[config.mk]
export PLATFORM = ihp-sg13g2
export DESIGN_NAME = ram_init_loader
export DESIGN_NICKNAME = d
export VERILOG_FILES = /design/src/rtl/ram_init_loader.sv
export SDC_FILE = /design/constraint.sdc
export NUM_CORES = 1
export LEC_CHECK = 0
export ABC_AREA = 1
export BUFFER_PORTS_ARGS = -buffer_cell sg13g2_buf_2
export CAP_MARGIN = 15
export CORE_MARGIN = 20
export CORE_UTILIZATION = 40
export CTS_CLUSTER_SIZE = 6
export DETAILED_ROUTE_END_ITERATION = 8
export HOLD_SLACK_MARGIN = 0.02
export PLACE_DENSITY = 0.64
export SETUP_SLACK_MARGIN = 0.4
export SKIP_LAST_GASP = 1
export SYNTH_ARGS = -nofsm -noshare
export SYNTH_HDL_FRONTEND = slang
export SYNTH_SLANG_ARGS = --single-unit
[constraint.sdc]
create_clock -name clk -period 1.2 [get_ports clk]
set_input_delay 0.12 -clock clk [delete_from_list [all_inputs] [get_ports clk]]
set_output_delay 0.12 -clock clk [all_outputs]
set_load 0.02 [all_outputs]
[src/rtl/ram_init_loader.sv]
// ram_init_loader: boot-time program loader for the RAM address/data selector.
// Parses a UART byte stream (16-bit big-endian word count N, then N big-endian
// 16-bit words) and issues sequential handshaked RAM writes starting at BASE_ADDR.
// A one-byte skid register absorbs bytes that arrive while a write is pending.
// Ports:
//   clk, rst         clock, asynchronous active-low reset
//   start            pulse: begin a load (accepted only when idle)
//   rx_data/rx_valid received byte and its strobe
//   wr_ack           RAM controller accepted the pending write
//   initializing     high for the whole load (selector routes init_* to RAM)
//   init_addr/data   RAM write address/data, init_we write request held until wr_ack
//   done             one-cycle pulse at end of load
//   overrun          sticky: a byte was dropped because the skid register was full
module ram_init_loader #(
    parameter int unsigned ADDR_W = 18,
    parameter int unsigned DATA_W = 16,
    parameter logic [ADDR_W-1:0] BASE_ADDR = '0
) (
    input  logic              clk,
    input  logic              rst,
    input  logic              start,
    input  logic [7:0]        rx_data,
    input  logic              rx_valid,
    input  logic              wr_ack,
    output logic              initializing,
    output logic [ADDR_W-1:0] init_addr,
    output logic [DATA_W-1:0] init_data,
    output logic              init_we,
    output logic              done,
    output logic              overrun
);

    localparam int unsigned BYTE_W = 8;
    localparam int unsigned LEN_W  = 16;

    typedef enum logic [2:0] {
        S_IDLE, S_LEN_HI, S_LEN_LO, S_DAT_HI, S_DAT_LO, S_WRITE, S_DONE
    } state_e;

    state_e              state_q, state_d;
    logic [BYTE_W-1:0]   skid_q, skid_d;
    logic                skid_vld_q, skid_vld_d;
    logic [BYTE_W-1:0]   hi_q, hi_d;
    logic [LEN_W-1:0]    rem_q, rem_d;
    logic                initializing_q, initializing_d;
    logic [ADDR_W-1:0]   addr_q, addr_d;
    logic [DATA_W-1:0]   data_q, data_d;
    logic                we_q, we_d;
    logic                done_q, done_d;
    logic                overrun_q, overrun_d;

    logic                byte_state_c;
    logic                byte_vld_c;
    logic [BYTE_W-1:0]   byte_val_c;

    // Skid byte has priority over the live receiver byte
    always_comb begin
        byte_state_c = (state_q == S_LEN_HI) || (state_q == S_LEN_LO) ||
                       (state_q == S_DAT_HI) || (state_q == S_DAT_LO);
        byte_vld_c   = skid_vld_q | rx_valid;
        byte_val_c   = skid_vld_q ? skid_q : rx_data;
    end

    // Next-state and next-output logic
    always_comb begin
        state_d        = state_q;
        skid_d         = skid_q;
        skid_vld_d     = skid_vld_q;
        hi_d           = hi_q;
        rem_d          = rem_q;
        initializing_d = initializing_q;
        addr_d         = addr_q;
        data_d         = data_q;
        we_d           = we_q;
        done_d         = 1'b0;
        overrun_d      = overrun_q;

        // Skid: refill while draining in byte states, capture or drop during a write
        if (byte_state_c && skid_vld_q) begin
            skid_vld_d = rx_valid;
            skid_d     = rx_data;
        end else if (state_q == S_WRITE && rx_valid) begin
            if (skid_vld_q) begin
                overrun_d = 1'b1;
            end else begin
                skid_vld_d = 1'b1;
                skid_d     = rx_data;
            end
        end

        case (state_q)
            S_IDLE: begin
                if (start) begin
                    state_d        = S_LEN_HI;
                    initializing_d = 1'b1;
                    overrun_d      = 1'b0;
                    addr_d         = BASE_ADDR;
                    skid_vld_d     = 1'b0;
                end
            end
            S_LEN_HI: begin
                if (byte_vld_c) begin
                    hi_d    = byte_val_c;
                    state_d = S_LEN_LO;
                end
            end
            S_LEN_LO: begin
                if (byte_vld_c) begin
                    rem_d = {hi_q, byte_val_c};
                    if ({hi_q, byte_val_c} == LEN_W'(0)) begin
                        state_d = S_DONE;
                        done_d  = 1'b1;
                    end else begin
                        state_d = S_DAT_HI;
                    end
                end
            end
            S_DAT_HI: begin
                if (byte_vld_c) begin
                    hi_d    = byte_val_c;
                    state_d = S_DAT_LO;
                end
            end
            S_DAT_LO: begin
                if (byte_vld_c) begin
                    data_d  = DATA_W'({hi_q, byte_val_c});
                    we_d    = 1'b1;
                    state_d = S_WRITE;
                end
            end
            S_WRITE: begin
                if (wr_ack) begin
                    we_d   = 1'b0;
                    addr_d = addr_q + ADDR_W'(1);
                    rem_d  = rem_q - LEN_W'(1);
                    if (rem_q == LEN_W'(1)) begin
                        state_d = S_DONE;
                        done_d  = 1'b1;
                    end else begin
                        state_d = S_DAT_HI;
                    end
                end
            end
            S_DONE: begin
                initializing_d = 1'b0;
                skid_vld_d     = 1'b0;
                state_d        = S_IDLE;
            end
            default: begin
                state_d = S_IDLE;
            end
        endcase
    end

    // State and output registers
    always_ff @(posedge clk or negedge rst) begin
        if (!rst) begin
            state_q        <= S_IDLE;
            skid_q         <= '0;
            skid_vld_q     <= 1'b0;
            hi_q           <= '0;
            rem_q          <= '0;
            initializing_q <= 1'b0;
            addr_q         <= '0;
            data_q         <= '0;
            we_q           <= 1'b0;
            done_q         <= 1'b0;
            overrun_q      <= 1'b0;
        end else begin
            state_q        <= state_d;
            skid_q         <= skid_d;
            skid_vld_q     <= skid_vld_d;
            hi_q           <= hi_d;
            rem_q          <= rem_d;
            initializing_q <= initializing_d;
            addr_q         <= addr_d;
            data_q         <= data_d;
            we_q           <= we_d;
            done_q         <= done_d;
            overrun_q      <= overrun_d;
        end
    end

    assign initializing = initializing_q;
    assign init_addr    = addr_q;
    assign init_data    = data_q;
    assign init_we      = we_q;
    assign done         = done_q;
    assign overrun      = overrun_q;

endmodule

==> impl_metrics.json, run 1 <==
{
  "synth.avg_cell_area_um2": 14.83,
  "ir_worst_vdd_mv": 19.13,
  "clockBufferDepth": 2,
  "start_util": 0.4206,
  "total_leakage_power_nw": 457.6,
  "antenna_left": 0,
  "fin_skew_ns": 0.006340,
  "synth.top_cell.area_share": 0.5313,
  "outcome": "finished, violations left",
  "routed_wl_um": 17840,
  "yosysUniqueCellTypes": 30,
  "critPathMaxFanout": 7,
  "cts.sinks": 74,
  "final_area_um2": 10750,
  "syn_area_um2": 6824,
  "max_cap_violations": 0,
  "p_per_area_nw_per_um2": 1166,
  "tightestPinTransition_ns": 0.2373,
  "mappedNetlistNets": 473,
  "period_minus_slack_ns": 1.249,
  "antenna_found_initial": 0,
  "fin_crit_sh": 1.041,
  "numCtsBuffers": 17,
  "layout_setup_ws_ns": -0.04940,
  "cp_top_family": "simple AND/OR/NAND/NOR gates",
  "clock_latency_ns": 0.34,
  "yosys_register_bits": 74,
  "pin_count": 51,
  "ys_seq_area_frac": 0.5313,
  "die_w_um": 170.6,
  "rows": 33,
  "slowest_delay_ns": 0.22,
  "grt_max_degree": 17,
  "die_h_um": 170.6,
  "postPlaceCellArea_um2": 7923,
  "syn_inst": 460,
  "maxSlewHeadroom": 0.9053,
  "fin_nets": 698,
  "syn_to_final_growth_pct": 57.54,
  "taps": 0,
  "setup-violations-final": 7,
  "violations": "max-fanout violations, negative setup slack",
  "grtUsagemetal3": 0.1192,
  "critPathKind": "reg2reg",
  "dr.pass1.iters": 4,
  "drtIter0Drc": 373,
  "finalMaxSlewViolations": 0,
  "post-place-ws_ns": -0.02985,
  "gr-usage-all-layers": 0.07552,
  "synth_top_cell_by_area": "dfrbpq_1",
  "drc_errors": 0,
  "grt_pass1_wl_um": 24980,
  "cp_slowest_cell": "dfrbpq_2",
  "rsz0062_at_grt": "true",
  "cts.clk_slew.worst_paths_ns": 0.04,
  "drv_fanout": 1,
  "crit_path_end_kind": "flop",
  "core_um2": 16230,
  "gr-usage-metal4": 0.0009479,
  "synth_warnings": 1,
  "grtUsagemetal2": 0.1902,
  "wl_per_cell_um": 25.55,
  "synth_area_leaders": "dfrbpq_1 53%, o21ai_1 7.6%, nor2_1 6.3%, a21oi_1 6.2%, nand2_1 5.8%",
  "start_kind": "flop",
  "via_per_inst": 5.951,
  "grt-ovfl-total": 0,
  "fmaxAchievable_mhz": 800.4,
  "root_buffer": "buf_4",
  "cts_max_level": 4,
  "first_global_vias": 4036,
  "drive_gt1_frac": 0.4241,
  "cp_data_required_time_ns": 1.41,
  "worstPathCellList": "buf_8 > nand2_1 > o21ai_1 > nand4_1 > nor3_2 > nand2b_1 > nand2b_2 > buf_1 > a21oi_2",
  "busiest_layer": "Metal2",
  "port_buffers": 50,
  "worst_hold_path_type": "in2reg",
  "post-route-util": 0.6625,
  "cts_tree": "done",
  "hold_viol": 0,
  "gp_congestion": 0.4911,
  "arrival_ns": 1.46,
  "dp_hpwl_um": 10940,
  "antenna_cells": 0,
  "worst-path-buf-inv": 2,
  "dieArea_um2": 29110,
  "vias": 4154
}
-- layout make-up --
cell class	count	area (µm²)
fillers	727	5476
clock inverters	6	32.66
multi-input cells	303	3086
repair buffers	219	3025
clock buffers	26	457.2
inverters	70	453.6
flip-flops and latches	74	3696
-- state kept, by name, indices dropped and copies added (netlist names) --
| register | cells |
|---|---|
| done | 1 |
| hi_q | 8 |
| init_addr | 18 |
| init_data | 16 |
| init_we | 1 |
| initializing | 1 |
| overrun | 1 |
| rem_q | 16 |
| skid_q | 8 |
| skid_vld_q | 1 |
| state_q | 3 |
-- repair_timing --
item | CTS | global route
setup buffers | 66 | 26
endpoints found under the hold margin | 11 | 0
setup endpoints to repair | 75 | 103
gates resized for setup | 91 | 128
hold buffers | 9 | 0
gates cloned | 0 | 0
pin swaps | 47 | 44
-- worst min-delay path, cell delays in order --
cell and delay, ns:
buf_2 0.06, nand2b_1 0.08, nand3_1 0.05, o21ai_1 0.04
-- path summary, 6_finish.rpt --
path	slack, ns	from	endpoint	cells after the start
setup reg to reg	-0.05	skid_vld_q	state_q[2]	9
setup / recovery	-0.05	skid_vld_q	state_q[2]	9
hold / removal	0.05	rx_data[3]	skid_q[3]	4
min in group asynchronous	0.36	rst	init_data[7]	2
max in group asynchronous	0.44	rst	init_addr[14]	4
hold reg to reg	0.29	rem_q[11]	rem_q[11]	2
-- layer usage --
metal   wire [µm]  up-vias
Metal5         30        -
Metal4       1136        6
Metal3       7156      171
Metal2       9514     1944
Metal1          -     2033
-- cell families (layout without fill, tap and decap cells) --
kind of cell | count (synthesis) | count (layout) | synth area share
flops | 74 | 74 | 0.5313
mux | 1 | 1 | 0.002659
xor+xnor | 1 | 1 | 0.002127
compound gates | 115 | 115 | 0.1579
buf+inv | 83 | 321 | 0.07817
simple gates | 186 | 186 | 0.2279
-- stage by stage --
| stage | hold slack [ns] | setup TNS (ns) | power [mW] | cells |
|---|---|---|---|---|
| 2_1_floorplan | 0.2170 | 0 | 7.161 | 460 |
| 3_3_place_gp | 0.2767 | 0 | 8.238 | 564 |
| 3_5_place_dp | 0.2787 | -0.1376 | 8.319 | 565 |
| 4_1_cts | 0.02595 | 0 | 11.14 | 672 |
| 5_1_grt | 0.05375 | -1.335 | 13.11 | 698 |
| 6_report | 0.05175 | -0.1397 | 12.53 | 698 |
-- cells in the mapped netlist (all sizes together) --
library cell,count
dfrbpq,74
inv,70
nor2,65
nand2,58
o21ai,57
a21oi,47
nor3,19
nand3,15
buf,13
nand2b,13
a22oi,6
nor2b,4
nor4,4
a221oi,3
nand4,3
a21o,2
and2,2
nand3b,2
and3,1
mux2,1
xnor2,1
-- layout by cell type, fill, tap and decap left out --
cell type / netlist / final
nor2_1: 59 / 24
a22oi_1: 6 / 6
nor4_1: 4 / 4
nand4_1: 3 / 3
buf_8: 2 / 76
nand2_1: 55 / 42
a21o_1: 2 / 2
nand3b_1: 2 / 2
nand2b_2: 1 / 2
nor2b_2: 0 / 3
a21oi_1: 47 / 22
nand2_2: 3 / 16
buf_1: 6 / 99
nand2b_1: 12 / 11
nor2b_1: 4 / 1
inv_4: 1 / 6
and3_1: 1 / 1
o21ai_1: 57 / 57
dfrbpq_2: 0 / 39
inv_1: 66 / 60
inv_2: 3 / 8
inv_8: 0 / 2
a221oi_1: 3 / 3
nor2_2: 6 / 41
nand3_1: 15 / 15
a21oi_2: 0 / 25
nor3_2: 4 / 17
buf_2: 4 / 51
buf_4: 1 / 3
mux2_1: 1 / 1
buf_16: 0 / 7
xnor2_1: 1 / 1
dlygate4sd3_1: 0 / 9
dfrbpq_1: 74 / 35
nor3_1: 15 / 2
and2_1: 2 / 2
-- power breakdown --
group	internal (mW)	total [mW]	switching, mW
Clock	1.10	1.83	0.730
Sequential	4.78	5.30	0.517
Combinational	2.81	5.40	2.59
No activity file was read; power rests on OpenSTA's default activity.
==> run 2: changes to the inputs <==
ABC_AREA = 0   (was 1)
==> impl_metrics.json, run 2 <==
{
  "synth_common_cells": "74 x dfrbpq_1, 46 x o21ai_1, 41 x mux2_1",
  "synth.most_common_cell": "dfrbpq_1",
  "cts.sinks": 74,
  "fin_crit_sh": 1.018,
  "cts_max_level": 4,
  "grt_pass1_wl_um": 24340,
  "gp_congestion": 0.5040,
  "pin_count": 51,
  "yosys_most_used_dff": "dfrbpq_1",
  "vias": 3747,
  "grt-ovfl-total": 0,
  "drive_gt1_frac": 0.3679,
  "clock_latency_ns": 0.33,
  "grt_max_degree": 17,
  "ys_seq_area_frac": 0.5306,
  "routed_wl_um": 16360,
  "core_um2": 16230,
  "syn_to_final_growth_pct": 50.96,
  "maxSlewHeadroom": 0.9175,
  "final_area_um2": 10310,
  "setup-violations-final": 2,
  "fmaxAchievable_mhz": 818.3,
  "p_per_area_nw_per_um2": 999.5,
  "drtIter0Drc": 170,
  "outcome": "finished, violations left",
  "crit_end": "init_addr[17]",
  "largest_reg_flops": 18,
  "synth_area_leaders": "dfrbpq_1 53%, mux2_1 11%, o21ai_1 6.1%, nor2_1 3.5%, a21oi_1 3.2%",
  "max_cap_violations": 0,
  "arrival_ns": 1.44,
  "drv_fanout": 1,
  "taps": 0,
  "rows": 33,
  "synth.avg_cell_area_um2": 17.84,
  "crit_path_end_kind": "flop",
  "rsz0062_at_grt": "true",
  "crit_start": "init_addr[1]",
  "dp_cells": 491,
  "numCtsBuffers": 17,
  "gr-usage-all-layers": 0.07434,
  "syn_inst": 383,
  "mostFrequentLayoutCell": "buf_1",
  "r2r_cells": 7,
  "finalMaxSlewViolations": 0,
  "antenna_found_initial": 0,
  "first_global_vias": 3658,
  "synth.top_cell.area_share": 0.5306,
  "root_buffer": "buf_4",
  "cts_tree": "done",
  "drc_errors": 0,
  "antenna_left": 0,
  "critPathMaxFanout": 4,
  "r2r-start": "init_addr[1]",
  "total_leakage_power_nw": 471.5,
  "start_kind": "flop",
  "start_util": 0.4211,
  "via_per_inst": 6.073,
  "yosys_register_bits": 74,
  "synth_warnings": 1,
  "reg2reg_slack_ns": -0.02,
  "die_w_um": 170.7,
  "dp_hpwl_um": 10640,
  "layout_setup_ws_ns": -0.02206,
  "fin_nets": 617,
  "violations": "max-fanout violations, negative setup slack",
  "cts.clk_slew.worst_paths_ns": 0.04,
  "dr.pass1.iters": 4,
  "ir_worst_vdd_mv": 16.11,
  "dieArea_um2": 29140,
  "mappedNetlistNets": 396,
  "port_buffers": 50,
  "fin_skew_ns": 0.006358,
  "p_total_mw": 10.31,
  "antenna_cells": 0,
  "yosysUniqueCellTypes": 30,
  "hold_viol": 0,
  "clockBufferDepth": 2,
  "cp_data_required_time_ns": 1.41,
  "final_cell_mix": "98 x buf_1, 70 x buf_8, 59 x buf_2",
  "critPathKind": "reg2reg",
  "tightestPinTransition_ns": 0.2068,
  "worst_hold_path_type": "in2reg",
  "postPlaceCellArea_um2": 7927,
  "period_minus_slack_ns": 1.222,
  "die_h_um": 170.7,
  "wl_per_cell_um": 26.52,
  "regToRegEndpoint": "init_addr[17]",
  "synth_top_cell_by_area": "dfrbpq_1",
  "fin_cells": 617,
  "syn_area_um2": 6833
}
[run 2: changes by cell type after synthesis, sizes merged, moves of 7 or more]
| cell | previous run | this run |
|---|---|---|
| a21oi | 47 | 24 |
| a22oi | 6 | 13 |
| and2 | 2 | 10 |
| inv | 70 | 14 |
| mux2 | 1 | 41 |
| nand2 | 58 | 18 |
| nand4 | 3 | 11 |
| nor2 | 65 | 34 |
| nor4 | 4 | 13 |
| o21ai | 57 | 46 |
[run 2: how the worst min path moves through the flow]
| stage | startpoint | cells after the start | slack [ns] | endpoint |
|---|---|---|---|---|
| 6_report | rx_valid | 3 | 0.04 | skid_vld_q |
| 5_1_grt | rx_valid | 3 | 0.03 | skid_vld_q |
| 4_1_cts | rst | 1 | 0.02 | skid_q[4] |
| 3_5_place_dp | overrun | 2 | 0.29 | overrun |
| 3_3_place_gp | rem_q[14] | 2 | 0.30 | rem_q[14] |
| 2_1_floorplan | rst | 0 | 0.22 | done |
[run 2: through the flow]
step                hold slack (ns)  setup slack (ns)  setup TNS (ns)    util
finish                      0.03633          -0.02206        -0.02647  0.6357
global route                0.02822          -0.08170         -0.2878  0.6357
global placement             0.2974           0.07596               0  0.4885
CTS                         0.02000           0.08164               0  0.5936
floorplan                    0.2170          -0.04642        -0.09082       -
detailed placement           0.2941          -0.01206        -0.01206  0.4885
[run 2: cell families after synthesis]
logic type	share of synthesized area
buf+inv	0.03187
simple gates	0.1877
xor+xnor	0.02337
flops	0.5306
compound gates	0.1176
mux	0.1089
[run 2: final cells by class]
type	instances	area [µm²]
Clock inverter	6	32.66
Inverter	14	76.20
Sequential cell	74	3694
Clock buffer	26	457.2
Multi-Input combinational cell	276	3242
Timing Repair Buffer	221	2812
Fill cell	779	5911
[run 2: per-layer routing]
layer	part of all wire	wire (µm)	vias up	global-route usage
Metal1	-	-	1890	-
Metal2	0.56	9101	1741	0.1926
Metal3	0.42	6806	116	0.1141
Metal4	0.028	456	0	0
Metal5	0	0	-	0
[run 2: critical path, stage by stage, from the launching register on]
cell and delay, ns:
dfrbpq_2 0.20, nand4_1 0.13, buf_2 0.13, nor4_2 0.15, nand4_1 0.15, buf_2 0.13, or3_1 0.14, a21oi_2 0.07
[run 2: where the power goes]
group | internal, mW | switching, mW | total [mW]
sequential | 4.64 | 0.493 | 5.13
clock | 1.10 | 0.725 | 1.83
combinational | 1.82 | 1.53 | 3.35
total | 7.56 | 2.75 | 10.3
[run 2: repair_timing]
action                     in CTS  in global routing
pin swaps                      39                 43
resized for setup             107                 54
hold buffers                    8                  3
hold endpoints to repair        9                  4
setup endpoints to repair      86                 98
setup buffers                  51                 32
